--- src/rtl/vga_timing_pkg.sv ---
// Shared definitions for the raster timing generator: FSM encoding, standard
// timing sets and the axis-length helper.
package vga_timing_pkg;

  typedef enum logic [1:0] {
    ST_IDLE  = 2'd0,
    ST_RUN   = 2'd1,
    ST_DRAIN = 2'd2
  } state_e;

  // 640x480 @ 60 Hz, 25.175 MHz pixel clock, both syncs negative
  localparam int unsigned VGA640_H_VISIBLE = 640;
  localparam int unsigned VGA640_H_FRONT   = 16;
  localparam int unsigned VGA640_H_SYNC    = 96;
  localparam int unsigned VGA640_H_BACK    = 48;
  localparam int unsigned VGA640_V_VISIBLE = 480;
  localparam int unsigned VGA640_V_FRONT   = 10;
  localparam int unsigned VGA640_V_SYNC    = 2;
  localparam int unsigned VGA640_V_BACK    = 33;
  localparam bit          VGA640_H_POL     = 1'b0;
  localparam bit          VGA640_V_POL     = 1'b0;

  // 800x600 @ 60 Hz, 40 MHz pixel clock, both syncs positive
  localparam int unsigned SVGA800_H_VISIBLE = 800;
  localparam int unsigned SVGA800_H_FRONT   = 40;
  localparam int unsigned SVGA800_H_SYNC    = 128;
  localparam int unsigned SVGA800_H_BACK    = 88;
  localparam int unsigned SVGA800_V_VISIBLE = 600;
  localparam int unsigned SVGA800_V_FRONT   = 1;
  localparam int unsigned SVGA800_V_SYNC    = 4;
  localparam int unsigned SVGA800_V_BACK    = 23;
  localparam bit          SVGA800_H_POL     = 1'b1;
  localparam bit          SVGA800_V_POL     = 1'b1;

  function automatic int unsigned axis_total(input int unsigned visible, input int unsigned front,
                                             input int unsigned sync, input int unsigned back);
    return visible + front + sync + back;
  endfunction

endpackage

--- src/rtl/vga_timing_gen_if.sv ---
// Pixel-tick/run inputs and raster timing outputs of the timing generator.
interface vga_timing_gen_if #(parameter int CW = 11);

  logic          clk_en;
  logic          enable;
  logic [CW-1:0] h_count;
  logic [CW-1:0] v_count;
  logic          hsync;
  logic          vsync;
  logic          hblank;
  logic          vblank;
  logic          de;
  logic          line_start;
  logic          frame_start;
  logic          fetch_req;
  logic          running;

  modport master (
    input  clk_en, enable,
    output h_count, v_count, hsync, vsync, hblank, vblank, de,
           line_start, frame_start, fetch_req, running
  );

  modport slave (
    output clk_en, enable,
    input  h_count, v_count, hsync, vsync, hblank, vblank, de,
           line_start, frame_start, fetch_req, running
  );

endinterface

--- src/rtl/vga_timing_gen_axis_counter.sv ---
// One raster axis: position counter with wrap plus registered blank, sync and
// last-position flags that change on the same edge as the count.
module axis_counter
  import vga_timing_pkg::*;
#(
  parameter int unsigned VISIBLE  = 640,
  parameter int unsigned FRONT    = 16,
  parameter int unsigned SYNC     = 96,
  parameter int unsigned BACK     = 48,
  parameter bit          SYNC_POL = 1'b0,
  parameter int          CW       = 11
) (
  input  logic          clk,
  input  logic          reset_n,
  input  logic          i_idle,
  input  logic          i_start,
  input  logic          i_step,
  output logic [CW-1:0] o_count,
  output logic [CW-1:0] o_next_count,
  output logic          o_blank,
  output logic          o_sync,
  output logic          o_last
);

  localparam int          W        = CW + 1;
  localparam logic [CW:0] TOTAL    = W'(axis_total(VISIBLE, FRONT, SYNC, BACK));
  localparam logic [CW:0] LAST     = TOTAL - W'(1);
  localparam logic [CW:0] VIS      = W'(VISIBLE);
  localparam logic [CW:0] SYNC_BEG = W'(VISIBLE + FRONT);
  localparam logic [CW:0] SYNC_END = W'(VISIBLE + FRONT + SYNC);

  logic [CW-1:0] r_count;
  logic          r_blank;
  logic          r_sync;
  logic          r_last;
  logic [CW-1:0] w_next;
  logic [CW:0]   w_next_ext;

  // NOTE: every variable assigned in always_comb gets a default first so no latch is inferred.
  always_comb begin
    w_next = r_count;
    if (i_idle || i_start)  w_next = '0;
    else if (i_step)        w_next = r_last ? '0 : r_count + CW'(1);
  end

  assign w_next_ext = {1'b0, w_next};

  // NOTE: sequential state uses non-blocking assignments so all registers see pre-edge values.
  always_ff @(posedge clk or negedge reset_n) begin
    if (!reset_n) begin
      r_count <= '0;
      r_blank <= 1'b1;
      r_sync  <= ~SYNC_POL;
      r_last  <= 1'b0;
    end else if (i_idle) begin
      r_count <= '0;
      r_blank <= 1'b1;
      r_sync  <= ~SYNC_POL;
      r_last  <= 1'b0;
    end else if (i_start || i_step) begin
      r_count <= w_next;
      r_blank <= (w_next_ext >= VIS);
      r_sync  <= (w_next_ext >= SYNC_BEG && w_next_ext < SYNC_END) ? SYNC_POL : ~SYNC_POL;
      r_last  <= (w_next_ext == LAST);
    end
  end

  assign o_count      = r_count;
  assign o_next_count = w_next;
  assign o_blank      = r_blank;
  assign o_sync       = r_sync;
  assign o_last       = r_last;

endmodule

--- src/rtl/vga_timing_gen.sv ---
// Two-axis raster timing generator: run/drain FSM that starts and stops only on
// frame boundaries, line/frame pulses, display enable and pixel-fetch lookahead.
module vga_timing_gen
  import vga_timing_pkg::*;
#(
  parameter int unsigned H_VISIBLE  = VGA640_H_VISIBLE,
  parameter int unsigned H_FRONT    = VGA640_H_FRONT,
  parameter int unsigned H_SYNC     = VGA640_H_SYNC,
  parameter int unsigned H_BACK     = VGA640_H_BACK,
  parameter int unsigned V_VISIBLE  = VGA640_V_VISIBLE,
  parameter int unsigned V_FRONT    = VGA640_V_FRONT,
  parameter int unsigned V_SYNC     = VGA640_V_SYNC,
  parameter int unsigned V_BACK     = VGA640_V_BACK,
  parameter bit          H_SYNC_POL = VGA640_H_POL,
  parameter bit          V_SYNC_POL = VGA640_V_POL,
  parameter int          CW         = 11,
  parameter int unsigned PREFETCH   = 2
) (
  input  logic             clk,
  input  logic             reset_n,
  vga_timing_gen_if.master vif
);

  localparam int          W       = CW + 1;
  localparam logic [CW:0] H_TOTAL = W'(axis_total(H_VISIBLE, H_FRONT, H_SYNC, H_BACK));
  localparam logic [CW:0] V_TOTAL = W'(axis_total(V_VISIBLE, V_FRONT, V_SYNC, V_BACK));
  localparam logic [CW:0] H_VIS   = W'(H_VISIBLE);
  localparam logic [CW:0] V_VIS   = W'(V_VISIBLE);
  localparam logic [CW:0] PF      = W'(PREFETCH);

  state_e r_state, w_state_next;
  logic   w_idle, w_start, w_step;

  logic [CW-1:0] w_h_count, w_v_count, w_h_next, w_v_next;
  logic          w_hblank, w_vblank, w_hsync, w_vsync, w_h_last, w_v_last;
  logic          w_frame_end;

  logic r_de, r_line_start, r_frame_start, r_fetch_req, r_running;

  axis_counter #(
    .VISIBLE(H_VISIBLE), .FRONT(H_FRONT), .SYNC(H_SYNC), .BACK(H_BACK),
    .SYNC_POL(H_SYNC_POL), .CW(CW)
  ) u_h_axis (
    .clk(clk), .reset_n(reset_n),
    .i_idle(w_idle), .i_start(w_start), .i_step(w_step),
    .o_count(w_h_count), .o_next_count(w_h_next),
    .o_blank(w_hblank), .o_sync(w_hsync), .o_last(w_h_last)
  );

  axis_counter #(
    .VISIBLE(V_VISIBLE), .FRONT(V_FRONT), .SYNC(V_SYNC), .BACK(V_BACK),
    .SYNC_POL(V_SYNC_POL), .CW(CW)
  ) u_v_axis (
    .clk(clk), .reset_n(reset_n),
    .i_idle(w_idle), .i_start(w_start), .i_step(w_step & w_h_last),
    .o_count(w_v_count), .o_next_count(w_v_next),
    .o_blank(w_vblank), .o_sync(w_vsync), .o_last(w_v_last)
  );

  assign w_frame_end = w_h_last & w_v_last;

  // A raised enable wins over the drain-to-idle exit, so re-raising at the last pixel just wraps.
  always_comb begin
    w_state_next = r_state;
    w_idle       = 1'b0;
    w_start      = 1'b0;
    w_step       = 1'b0;
    if (vif.clk_en) begin
      unique case (r_state)
        ST_IDLE: begin
          if (vif.enable) begin
            w_state_next = ST_RUN;
            w_start      = 1'b1;
          end
        end
        ST_RUN: begin
          w_step = 1'b1;
          if (!vif.enable) w_state_next = ST_DRAIN;
        end
        ST_DRAIN: begin
          if (vif.enable) begin
            w_step       = 1'b1;
            w_state_next = ST_RUN;
          end else if (w_frame_end) begin
            w_idle       = 1'b1;
            w_state_next = ST_IDLE;
          end else begin
            w_step = 1'b1;
          end
        end
        default: begin
          w_idle       = 1'b1;
          w_state_next = ST_IDLE;
        end
      endcase
    end
  end

  // Lookahead target is PREFETCH pixels past the position about to be presented.
  logic [CW:0] w_h_ext, w_v_ext, w_fetch_h_raw, w_fetch_h, w_fetch_v;
  logic        w_fetch_wrap, w_v_next_last, w_counting_next, w_fetch_next, w_de_next;

  assign w_h_ext         = {1'b0, w_h_next};
  assign w_v_ext         = {1'b0, w_v_next};
  assign w_v_next_last   = (w_v_ext == V_TOTAL - W'(1));
  assign w_fetch_h_raw   = w_h_ext + PF;
  assign w_fetch_wrap    = (w_fetch_h_raw >= H_TOTAL);
  assign w_fetch_h       = w_fetch_wrap ? w_fetch_h_raw - H_TOTAL : w_fetch_h_raw;
  assign w_fetch_v       = !w_fetch_wrap ? w_v_ext : (w_v_next_last ? '0 : w_v_ext + W'(1));
  assign w_counting_next = (w_state_next != ST_IDLE);
  assign w_fetch_next    = w_counting_next && (w_fetch_h < H_VIS) && (w_fetch_v < V_VIS) &&
                           !(w_state_next == ST_DRAIN && w_fetch_wrap && w_v_next_last);
  assign w_de_next       = w_counting_next && (w_h_ext < H_VIS) && (w_v_ext < V_VIS);

  always_ff @(posedge clk or negedge reset_n) begin
    if (!reset_n) begin
      r_state       <= ST_IDLE;
      r_de          <= 1'b0;
      r_line_start  <= 1'b0;
      r_frame_start <= 1'b0;
      r_fetch_req   <= 1'b0;
      r_running     <= 1'b0;
    end else if (vif.clk_en) begin
      r_state       <= w_state_next;
      r_de          <= w_de_next;
      r_line_start  <= w_start | (w_step & w_h_last);
      r_frame_start <= w_start | (w_step & w_frame_end);
      r_fetch_req   <= w_fetch_next;
      r_running     <= w_counting_next;
    end
  end

  assign vif.h_count     = w_h_count;
  assign vif.v_count     = w_v_count;
  assign vif.hsync       = w_hsync;
  assign vif.vsync       = w_vsync;
  assign vif.hblank      = w_hblank;
  assign vif.vblank      = w_vblank;
  assign vif.de          = r_de;
  assign vif.line_start  = r_line_start;
  assign vif.frame_start = r_frame_start;
  assign vif.fetch_req   = r_fetch_req;
  assign vif.running     = r_running;

endmodule

--- src/flat_wrapper.sv ---
// flat-port wrapper written by rule: the top's interface ports become plain ports
module vga_timing_gen_flat import vga_timing_pkg::*;
#(
  parameter int unsigned H_VISIBLE  = VGA640_H_VISIBLE,
  parameter int unsigned H_FRONT    = VGA640_H_FRONT,
  parameter int unsigned H_SYNC     = VGA640_H_SYNC,
  parameter int unsigned H_BACK     = VGA640_H_BACK,
  parameter int unsigned V_VISIBLE  = VGA640_V_VISIBLE,
  parameter int unsigned V_FRONT    = VGA640_V_FRONT,
  parameter int unsigned V_SYNC     = VGA640_V_SYNC,
  parameter int unsigned V_BACK     = VGA640_V_BACK,
  parameter bit          H_SYNC_POL = VGA640_H_POL,
  parameter bit          V_SYNC_POL = VGA640_V_POL,
  parameter int          CW         = 11,
  parameter int unsigned PREFETCH   = 2
)
  (clk, reset_n, vif_clk_en, vif_enable, vif_h_count, vif_v_count, vif_hsync, vif_vsync, vif_hblank, vif_vblank, vif_de, vif_line_start, vif_frame_start, vif_fetch_req, vif_running);
  vga_timing_gen_if #(.CW(CW)) vif_i ();
  input  logic clk;
  input  logic reset_n;
  input wire logic [$bits(vif_i.clk_en)-1:0] vif_clk_en;
  input wire logic [$bits(vif_i.enable)-1:0] vif_enable;
  output wire logic [$bits(vif_i.h_count)-1:0] vif_h_count;
  output wire logic [$bits(vif_i.v_count)-1:0] vif_v_count;
  output wire logic [$bits(vif_i.hsync)-1:0] vif_hsync;
  output wire logic [$bits(vif_i.vsync)-1:0] vif_vsync;
  output wire logic [$bits(vif_i.hblank)-1:0] vif_hblank;
  output wire logic [$bits(vif_i.vblank)-1:0] vif_vblank;
  output wire logic [$bits(vif_i.de)-1:0] vif_de;
  output wire logic [$bits(vif_i.line_start)-1:0] vif_line_start;
  output wire logic [$bits(vif_i.frame_start)-1:0] vif_frame_start;
  output wire logic [$bits(vif_i.fetch_req)-1:0] vif_fetch_req;
  output wire logic [$bits(vif_i.running)-1:0] vif_running;
  assign vif_i.clk_en = vif_clk_en;
  assign vif_i.enable = vif_enable;
  assign vif_h_count = vif_i.h_count;
  assign vif_v_count = vif_i.v_count;
  assign vif_hsync = vif_i.hsync;
  assign vif_vsync = vif_i.vsync;
  assign vif_hblank = vif_i.hblank;
  assign vif_vblank = vif_i.vblank;
  assign vif_de = vif_i.de;
  assign vif_line_start = vif_i.line_start;
  assign vif_frame_start = vif_i.frame_start;
  assign vif_fetch_req = vif_i.fetch_req;
  assign vif_running = vif_i.running;
  vga_timing_gen #(.H_VISIBLE(H_VISIBLE), .H_FRONT(H_FRONT), .H_SYNC(H_SYNC), .H_BACK(H_BACK), .V_VISIBLE(V_VISIBLE), .V_FRONT(V_FRONT), .V_SYNC(V_SYNC), .V_BACK(V_BACK), .H_SYNC_POL(H_SYNC_POL), .V_SYNC_POL(V_SYNC_POL), .CW(CW), .PREFETCH(PREFETCH)) u_core (.clk(clk), .reset_n(reset_n), .vif(vif_i));
endmodule
--- config.mk ---
export PLATFORM = asap7
export DESIGN_NAME = vga_timing_gen_flat
export DESIGN_NICKNAME = d
export VERILOG_FILES = /design/src/rtl/vga_timing_pkg.sv /design/src/rtl/vga_timing_gen_if.sv /design/src/rtl/vga_timing_gen_axis_counter.sv /design/src/rtl/vga_timing_gen.sv /design/src/flat_wrapper.sv
export SDC_FILE = /design/constraint.sdc
export NUM_CORES = 1
export LEC_CHECK = 0
export BUFFER_PORTS_ARGS = -buffer_cell BUFx3_ASAP7_75t_R
export CAP_MARGIN = 15
export CORE_MARGIN = 1.5
export CORE_UTILIZATION = 30
export CORNER = BC
export CTS_CLUSTER_DIAMETER = 5
export DETAILED_ROUTE_END_ITERATION = 7
export GPL_ROUTABILITY_DRIVEN = 0
export PLACE_DENSITY_LB_ADDON = 0.05
export REMOVE_ABC_BUFFERS = 1
export SYNTH_ARGS = -nofsm -noshare
export SYNTH_HDL_FRONTEND = slang
export SYNTH_SLANG_ARGS = --single-unit
--- constraint.sdc ---
# times in ps, capacitances in fF
create_clock -name clk -period 310 [get_ports clk]
set_input_delay 15.5 -clock clk [delete_from_list [all_inputs] [get_ports clk]]
set_output_delay 15.5 -clock clk [all_outputs]
set_load 0.5 [all_outputs]
==> summary.txt, run 1 <==
Global routing
  • Global-route wire length before repair: about 1500 um
  • Number of global-route vias before repair: ~2800
  • Largest net degree at the start of global routing: 32
  • Grt total ovfl: 0
  • Gr usage total: about 5.9%

Setup path
  • CP max FO: 7
  • Crit path DAT: between 300 and 400 ps
  • WS Path Type: reg2reg
  • Critical path endpoint category: flop
  • Largest delay share family, worst path: simple AND/OR/NAND/NOR gates
  • Crit path required time: 350 ps
  • CP max stage delay: 48 ps
  • Worst path bufs/invs: 1
  • Critical path cell sequence: XOR2x1 > BUFx6f > AND5x1 > AO21x1 > AND3x4 > NAND3x2 > OR3x1 > OA211x2 > OR4x1 > OA211x2 > AO32x1
  • Worst setup SP type: flop
  • Slowest-stage cell, CP: DFFASRHQNx1
  • Most used cell along the critical path: OA211x2

Power and ir drop
  • Clock power frac: 29.4%
  • Internal power: 0.000307 W
  • Power per cell area: between 9000 and 10000 nW/um2
  • Sw Ratio: 34.9%
  • Logic gate share of total power: approximately two fifths
  • Leakage: 30.9 nW
  • Power share of the sequential group: approximately a third
  • P_sw: between 0.00015 and 0.0002 W
  • IR drop worst, VDD: about 0.0036 V

Synthesis
  • Mapped cell area: between 30 and 40 um2
  • Synth top area share: between 30 and 40%
  • Synth top cells by count: INVx1 (48), DFFASRHQNx1 (35), AO21x1 (18)
  • Syn Inst Count: approximately 280
  • Ys flop type: DFFASRHQNx1
  • Synth Area per Inst: between 0.1 and 0.15 um2
  • Yosys Warn Count: 1
  • Sequential-to-total area share from yosys stat: between 30% and 40%
  • Ranking of synthesized cells by area: DFFASRHQNx1 (36%), INVx1 (5.7%), XNOR2x2 (5.2%), AO21x1 (4.3%), AND2x2 (3.8%)
  • Async SR Flop Fraction: 100%
  • Synth area leader: DFFASRHQNx1
  • Seq cells post-synth: 35
  • Yosys cell types: 40
  • Top-count cell post-synth: INVx1

Die
  • IO Pins: 35
  • Starting density of the core: 30.9%
  • Core Region: 119 um2
  • Die area: 198 um2
  • Rows: 40
  • Die width: 14.1 um
  • Die H: 14.1 um

Timing
  • Slew Viols, Final: 0
  • Post-Route Skew: approximately 2.8 ps
  • Sum Neg Setup Slack: 0 ps
  • Final Worst Setup Slack: slightly below 3 ps
  • Worst-Margin Slew: about 110 ps
  • RSZ-0062 raised after global routing: true
  • Max frequency: about 3300 MHz
  • Final setup fails: 0
  • Hold WS: 2.08 ps
  • Worst slew margin: about two thirds
  • Final Hold Fails: 0
  • Crit path time final: 307 ps
  • Period utilisation layout: between 90 and 100%

Layout
  • Final Cell Area: 49.1 um2
  • Antenna Cells: 0
  • Nets: 406
  • Final Util: between 40% and 50%
  • Share of post-route cells with drive strength above 1: between 40% and 50%
  • Syn-to-layout area delta: 33.5%

Routing
  • Initial DRC Count: 29
  • Vias per cell: a little over 6
  • Routed Antenna Nets: 0
  • DR WL/cell: 1.92 um
  • Residual DRC: 0
  • Drt total wl: between 900 and 1000 um
  • First-pass iteration count of the detailed router: 3
  • Via count: ~3000

Clock tree
  • Deepest clock path buffer count: 2
  • # clock sinks: 35
  • Root buffer cell: BUFx4
  • CTS clk-pin slew, worst paths: about 17 ps
  • TritonCTS clock tree: done
  • Clk Latency, worst-skew pair: ~43 ps
  • Max H-tree Level: 2
  • TritonCTS buffer count: 5

Place
  • DP Area: roughly 47 um2
  • DP HPWL: slightly above 700 um
  • IO buf count: 34
  • Dpl ws: -5.10 ps

Min path
  • Hold WC Path Type: in2async

Flow run
  • # Max-Cap Violations: 0

Status
  • Status: completed
[power groups by stage]
stage | clock network, W | logic, W | registers, W
after floorplan | 0 | 0.0000922 | 0.000159
after global placement | 0 | 0.000177 | 0.000153
after detailed placement | 0 | 0.000177 | 0.000153
after CTS | 0.000142 | 0.000183 | 0.000149
after global routing | 0.000148 | 0.000193 | 0.000150
final | 0.000139 | 0.000184 | 0.000149
[cell usage in the layout, fill, tap and decap left out, types with 9 or more instances in the layout]
cell         count
INVx1           48
NAND2x1         16
AO21x1          16
XNOR2x2         12
DFFASRHQNx1     35
AND2x2          16
BUFx3           88
AND3x1           9
OR3x1           12
OR4x1           10
OAI21x1         11
TIEHIx1         35
OA21x2           9
[cells by family after synthesis]
family / count (synthesis) / share of synthesized area, %
AOI/OAI and AO/OA: 69 / 21.3
xor gates and xnor gates: 15 / 6.58
buffers and inverters: 64 / 9.87
DFF: 35 / 36.1
other: 1 / 0.119
and+or+nand+nor: 95 / 26.0
[final timing paths]
| path | slack [ps] | endpoint | startpoint | depth (start not counted) |
|---|---|---|---|---|
| min in group clk | 3 | u_core.vif.line_start$_DFFE_PN0P_ | vif_enable | 4 |
| worst min register to register | 39 | u_core.vif.line_start$_DFFE_PN0P_ | u_core.vif.line_start$_DFFE_PN0P_ | 1 |
| worst max register to register | 3 | u_core.vif.fetch_req$_DFFE_PN0P_ | u_core.r_state[1]$_DFFE_PN0P_ | 11 |
| max in group asynchronous | 239 | u_core.r_state[0]$_DFFE_PN0P_ | reset_n | 5 |
| worst max-delay path | 3 | u_core.vif.fetch_req$_DFFE_PN0P_ | u_core.r_state[1]$_DFFE_PN0P_ | 11 |
| worst min-delay path | 2 | u_core.u_h_axis.o_sync$_DFFE_PN1P_ | reset_n | 4 |
[area by class of cell]
type / instances / area [um2]
fillers: 668 / 69.9
multi-input cells: 179 / 20.2
flip-flops and latches: 35 / 13.3
repair buffers: 97 / 8.65
well taps: 80 / 2.33
inverters: 49 / 2.16
tie cells: 35 / 1.53
clock buffers: 7 / 0.919
clock inverters: 1 / 0.0729
[tightest hold or removal path, cell delays in order]
cell and delay [ps]:
BUFx2 10, BUFx2 11, BUFx2 12, BUFx3 16
[per-layer routing]
layer,up-vias,global-route usage [%],wire length (um)
M7,-,0,0
M6,0,0,0
M5,0,1.58,26
M4,23,1.88,46
M3,109,12.5,479
M2,1693,12.5,376
M1,1167,-,-
[stage by stage]
stage,total power (W),std cells
final,0.000472,483
after global routing,0.000492,483
after CTS,0.000474,480
after detailed placement,0.000329,462
after global placement,0.000330,462
after floorplan,0.000252,298
[timing repair]
action | in CTS | in global routing
setup buffers | 5 | 3
hold buffers | 5 | 0
pin swaps | 7 | 4
resized for setup | 3 | 3
gates cloned | 0 | 0
endpoints found under the setup margin | 1 | 1
endpoints found under the hold margin | 36 | 0
No activity file was read; power rests on OpenSTA's default activity.
==> run 2: changes to the inputs <==
RECOVER_POWER = 25   (was unset)
==> summary.txt, run 2 (synthesis results as in run 1) <==
Die
  • Core Region: 119 um2 (unchanged)
  • IO Pins: 35 (unchanged)
  • Rows: 40 (unchanged)
  • Die H: 14.1 um (unchanged)
  • Die width: 14.1 um (unchanged)
  • Starting density of the core: 30.9% (unchanged)
  • Die area: 198 um2 (unchanged)

Timing
  • Final Hold Fails: 0 (unchanged)
  • Slew Viols, Final: 0 (unchanged)
  • Crit path time final: 307 ps (unchanged)
  • Worst-Margin Slew: 109 ps (+0.0415 ps)
  • Post-Route Skew: 2.77 ps (unchanged)
  • Period utilisation layout: 99.1% (unchanged)
  • Final setup fails: 0 (unchanged)
  • RSZ-0062 raised after global routing: true
  • Worst slew margin: 66.0% (about the same)
  • Sum Neg Setup Slack: 0 ps (unchanged)
  • Max frequency: 3260 MHz (unchanged)

Power and ir drop
  • Power per cell area: 9610 nW/um2 (about the same)
  • P_sw: 0.000164 W (about the same)
  • Logic gate share of total power: 38.9% (about the same)
  • Power share of the sequential group: 31.6% (about the same)
  • Sw Ratio: 34.9% (about the same)
  • IR drop worst, VDD: 0.00361 V (unchanged)
  • Internal power: 0.000307 W (about the same)
  • Leakage: 30.8 nW (about the same)
  • Clock power frac: 29.4% (about the same)

Routing
  • Routed Antenna Nets: 0 (unchanged)
  • DR WL/cell: 1.92 um (unchanged)
  • Wire length on M4: 46 um (unchanged)
  • DR WL M3: 479 um (unchanged)
  • First-pass iteration count of the detailed router: 3 (unchanged)
  • Vias per cell: 6.19 (unchanged)
  • Initial DRC Count: 29 (unchanged)
  • Residual DRC: 0 (unchanged)
  • Via count: 2992 (unchanged)
  • M2 Wirelength: 376 um (unchanged)
  • Drt total wl: 928 um (unchanged)

Layout
  • Commonest cells after routing, fill and taps aside: BUFx3 (87), INVx1 (48), DFFASRHQNx1 (35), TIEHIx1 (35)
  • Syn-to-layout area delta: 33.5% (about the same)
  • Most common cell after layout, fill and taps aside: BUFx3
  • Final Cell Area: 49.1 um2 (about the same)
  • Antenna Cells: 0 (unchanged)
  • Non-Filler Instances: 483 (unchanged)
  • Nets: 406 (unchanged)
  • Share of post-route cells with drive strength above 1: 42.9% (unchanged)

Global routing
  • Gr usage total: 5.87% (unchanged)
  • Largest net degree at the start of global routing: 32 (unchanged)
  • Grt total ovfl: 0 (unchanged)
  • Number of global-route vias before repair: 2821 (unchanged)
  • Global-route wire length before repair: 1460 um (unchanged)

Clock tree
  • Root buffer cell: BUFx4
  • CTS clk-pin slew, worst paths: 16 ps (about the same)
  • TritonCTS clock tree: done
  • TritonCTS buffer count: 5 (unchanged)
  • # clock sinks: 35 (unchanged)
  • Deepest clock path buffer count: 2 (unchanged)
  • Clk Latency, worst-skew pair: 43 ps (about the same)
  • Max H-tree Level: 2 (unchanged)

Place
  • Placed cells: 462 (unchanged)
  • DP Area: 46.7 um2 (unchanged)
  • IO buf count: 34 (unchanged)
  • DP HPWL: 723 um (unchanged)

Status
  • Status: completed

Flow run
  • # Max-Cap Violations: 0 (unchanged)

Setup path
  • Crit path required time: 350 ps (about the same)
  • Crit path DAT: 347 ps (about the same)
  • Critical path endpoint category: flop
  • Worst setup SP type: flop
  • WS Path Type: reg2reg
  • CP max FO: 7 (unchanged)

Min path
  • Hold WC Path Type: in2reg
run 2: cell count changes in the layout (fill, tap and decap cells not counted):
| cell | delta |
|---|---|
| BUFx3 | -1 |
| BUFx2 | +1 |
run 2: what timing repair did:
action,4_1_cts,5_1_grt
hold buffers,5,0
endpoints found under the setup margin,1,1
setup buffers,5,3
pin swaps,7,4
endpoints found under the hold margin,36,0
gates resized for setup,3,3
run 2: power by group through the flow:
| stage | Combinational [W] | Sequential (W) | Clock [W] |
|---|---|---|---|
| 6_report | 0.000184 | 0.000149 | 0.000139 |
| 5_1_grt | 0.000193 | 0.000150 | 0.000148 |
| 4_1_cts | 0.000183 | 0.000149 | 0.000142 |
| 3_5_place_dp | 0.000177 | 0.000153 | 0 |
| 3_3_place_gp | 0.000177 | 0.000153 | 0 |
| 2_1_floorplan | 0.0000922 | 0.000159 | 0 |
run 2: final timing paths:
path / start / endpoint / slack (ps) / cells after the start
worst max-delay path: u_core.r_state[1]$_DFFE_PN0P_ / u_core.vif.fetch_req$_DFFE_PN0P_ / 3 / 11
worst min-delay path: vif_enable / u_core.vif.line_start$_DFFE_PN0P_ / 3 / 4
worst max register to register: u_core.r_state[1]$_DFFE_PN0P_ / u_core.vif.fetch_req$_DFFE_PN0P_ / 3 / 11
worst min register to register: u_core.vif.line_start$_DFFE_PN0P_ / u_core.vif.line_start$_DFFE_PN0P_ / 39 / 1
max in group asynchronous: reset_n / u_core.r_state[0]$_DFFE_PN0P_ / 233 / 5
min in group asynchronous: reset_n / u_core.u_h_axis.o_sync$_DFFE_PN1P_ / 6 / 4
run 2: area by class of cell:
class / instances / area, um2
clock buffer: 7 / 0.919
clock inverter: 1 / 0.0729
fill: 669 / 69.9
inverter: 49 / 2.16
multi-input combinational: 179 / 20.2
sequential: 35 / 13.3
tap: 80 / 2.33
tie: 35 / 1.53
timing repair buffer: 97 / 8.63
run 2: routing by layer:
layer	share of wire, %	vias up	GRT usage, %
M6	0	0	0
M7	0	-	0
M4	5.0	23	1.88
M1	-	1167	-
M5	2.8	0	1.58
M3	52	109	12.5
M2	41	1693	12.5
run 2: critical path: stages (launching register included):
cell and delay, ps:
DFFASRHQNx1 48, XOR2x1 27, BUFx6f 19, AND5x1 30, AO21x1 17, AND3x4 25, NAND3x2 11, OR3x1 23
OA211x2 31, OR4x1 24, OA211x2 25, AO32x1 21
run 2: per-stage QoR:
| stage | total power (W) | utilization, % | worst slack [ps] | hold WS, ps |
|---|---|---|---|---|
| 3_5_place_dp | 0.000329 | 39.2 | -5.10 | 29.4 |
| 2_1_floorplan | 0.000252 | - | -53.1 | -10.3 |
| 5_1_grt | 0.000491 | 41.3 | -5.32 | 1.48 |
| 4_1_cts | 0.000474 | 40.8 | 0.130 | 1.23 |
| 6_report | 0.000472 | 41.3 | 2.89 | 2.72 |
| 3_3_place_gp | 0.000330 | 39.2 | -1.56 | 29.5 |
==> run 3: changes to the inputs <==
clock period = 390 ps   (was 310 ps; I/O delays follow)
==> summary.txt, run 3 (synthesis results as in run 1) <==
Die
  • Die H: 14.1 um (unchanged)
  • Rows: 40 (unchanged)
  • IO Pins: 35 (unchanged)
  • Die area: 198 um2 (unchanged)
  • Core Region: 119 um2 (unchanged)
  • Die width: 14.1 um (unchanged)
  • Starting density of the core: 30.9% (unchanged)

Layout
  • Share of post-route cells with drive strength above 1: 32.3% (-11 points)
  • Commonest cells after routing, fill and taps aside: INVx1 (48), BUFx3 (36), DFFASRHQNx1 (35), TIEHIx1 (35), AO21x1 (18)
  • Nets: 350 (-14%)
  • Antenna Cells: 0 (unchanged)
  • Non-Filler Instances: 427 (-12%)
  • Syn-to-layout area delta: 18.5%
  • Final Cell Area: 43.6 um2 (-11%)
  • Most common cell after layout, fill and taps aside: INVx1
  • Fill count: 615 (-8.1%)

Clock tree
  • Deepest clock path buffer count: 2 (unchanged)
  • Root buffer cell: BUFx4
  • Clk Latency, worst-skew pair: 42 ps (about the same)
  • Post-cts gate resize count: 0 (-3)
  • # clock sinks: 35 (unchanged)
  • CTS clk-pin slew, worst paths: 17 ps (about the same)
  • TritonCTS buffer count: 5 (unchanged)
  • TritonCTS clock tree: done
  • Max H-tree Level: 2 (unchanged)

Power and ir drop
  • Power share of the sequential group: 37.1% (+5.5 points)
  • Internal power: 0.000216 W (-30%)
  • Logic gate share of total power: 31.8% (-7.1 points)
  • Clock power frac: 31.1% (+1.7 points)
  • Leakage: 23.9 nW (-23%)
  • P_sw: 0.000122 W (-26%)
  • Power per cell area: 7760 nW/um2 (-19%)
  • Sw Ratio: 36.2% (+1.3 points)
  • IR drop worst, VDD: 0.00257 V (-29%)

Routing
  • First-pass iteration count of the detailed router: 4 (+1)
  • Routed Antenna Nets: 0 (unchanged)
  • Via count: 2769 (-7.5%)
  • DR WL/cell: 2.06 um (+7.1%)
  • Drt total wl: 879 um (-5.3%)
  • Initial DRC Count: 52 (+79%)
  • Vias per cell: 6.48 (+4.7%)
  • Residual DRC: 0 (unchanged)

Timing
  • Final Hold Fails: 0 (unchanged)
  • Max frequency: 2780 MHz (-15%)
  • Sum Neg Setup Slack: 0 ps (unchanged)
  • Worst slew margin: 59.1% (-6.9 points)
  • Worst-Margin Slew: 131 ps (+22.1 ps)
  • Period utilisation layout: 92.2% (-6.8 points)
  • Final Worst Setup Slack: 30.3 ps (+27.4 ps)
  • Final setup fails: 0 (unchanged)
  • Hold WS: 2.75 ps (+0.0241 ps)
  • Crit path time final: 360 ps (+52.6 ps)
  • Slew Viols, Final: 0 (unchanged)
  • Post-Route Skew: 2.31 ps (-0.451 ps)
  • RSZ-0062 raised after global routing: false

Flow run
  • # Max-Cap Violations: 0 (unchanged)

Setup path
  • Worst R2R Setup Slack: 30 ps (+27 ps)
  • RR Startpoint: u_core.r_state[0]$_DFFE_PN0P_
  • CP max FO: 11 (+4)
  • Crit path required time: 428 ps (+78 ps)
  • CP startpoint: u_core.r_state[0]$_DFFE_PN0P_
  • R2R cell count: 10 (-1)
  • Worst setup SP type: flop
  • Crit path DAT: 398 ps (+51 ps)
  • WS Path Type: reg2reg
  • RR Endpoint: u_core.vif.fetch_req$_DFFE_PN0P_
  • Critical path endpoint category: flop

Status
  • Status: completed

Place
  • DP Area: 42.4 um2 (-9.2%)
  • IO buf count: 34 (unchanged)
  • Placed cells: 415 (-10%)
  • DP HPWL: 664 um (-8.2%)
  • Dpl ws: 32.3 ps (+37.4 ps)

Global routing
  • Global-route wire length before repair: 1370 um (-5.8%)
  • Number of global-route vias before repair: 2577 (-8.6%)
  • Grt total ovfl: 0 (unchanged)
  • Largest net degree at the start of global routing: 33 (+3.1%)
  • Gr usage total: 5.50% (-0.38 points)

Min path
  • Hold_sp: vif_clk_en
  • Hold depth: 3 (-1)
  • Hold Path End: u_core.vif.line_start$_DFFE_PN0P_
  • Hold WC Path Type: in2reg
## run 3: power by group through the flow
stage	clock, W	sequential (W)	combinational, W
after floorplan	0	0.000127	0.0000733
after global placement	0	0.000128	0.000109
after detailed placement	0	0.000128	0.000108
after CTS	0.000109	0.000125	0.000110
after global routing	0.000113	0.000126	0.000114
final	0.000105	0.000125	0.000108
## run 3: through the flow
| step | util, % | total power (W) |
|---|---|---|
| 6_report | 36.6 | 0.000338 |
| 5_1_grt | 36.6 | 0.000354 |
| 3_5_place_dp | 35.6 | 0.000236 |
| 4_1_cts | 36.6 | 0.000344 |
| 3_3_place_gp | 35.6 | 0.000237 |
| 2_1_floorplan | - | 0.000200 |
## run 3: timing repair
action / CTS / global route
setup endpoints to repair: 0 / 0
endpoints found under the hold margin: 32 / 0
setup buffers: 0 / 0
hold buffers: 4 / 0
## run 3: final cells by class
class | count | area [um2] | area share [%]
tie | 35 | 1.53 | 3.51
timing repair buffer | 41 | 3.51 | 8.06
multi-input combinational | 179 | 19.8 | 45.5
clock buffer | 8 | 0.933 | 2.14
inverter | 49 | 2.16 | 4.95
tap | 80 | 2.33 | 5.35
sequential | 35 | 13.3 | 30.4
## run 3: how the worst max path moves through the flow
stage | endpoint | depth (start not counted) | slack [ps]
3_3_place_gp | u_core.vif.fetch_req$_DFFE_PN0P_ | 10 | 37
3_5_place_dp | u_core.vif.fetch_req$_DFFE_PN0P_ | 10 | 32
6_report | u_core.vif.fetch_req$_DFFE_PN0P_ | 10 | 30
2_1_floorplan | u_core.vif.fetch_req$_DFFE_PN0P_ | 10 | 27
5_1_grt | u_core.vif.fetch_req$_DFFE_PN0P_ | 10 | 18
4_1_cts | u_core.vif.fetch_req$_DFFE_PN0P_ | 10 | 30
## run 3: metal layers
layer  track usage (%)  vias to the layer above  wire (um)
M1                   -                     1055          -
M6                   0                        0          0
M3                11.2                      122        437
M5                1.42                        0         21
M4                1.72                       26         52
M7                   0                        -          0
M2                12.4                     1566        367
## run 3: critical path, stage by stage (launching register included)
cell	delay [ps]
DFFASRHQNx1	62
XOR2x1	42
AO221x1	51
AND3x1	28
AND3x4	25
AO21x1	17
AOI211x1	22
OA211x2	32
OR4x1	26
OA211x2	25
AO32x1	23
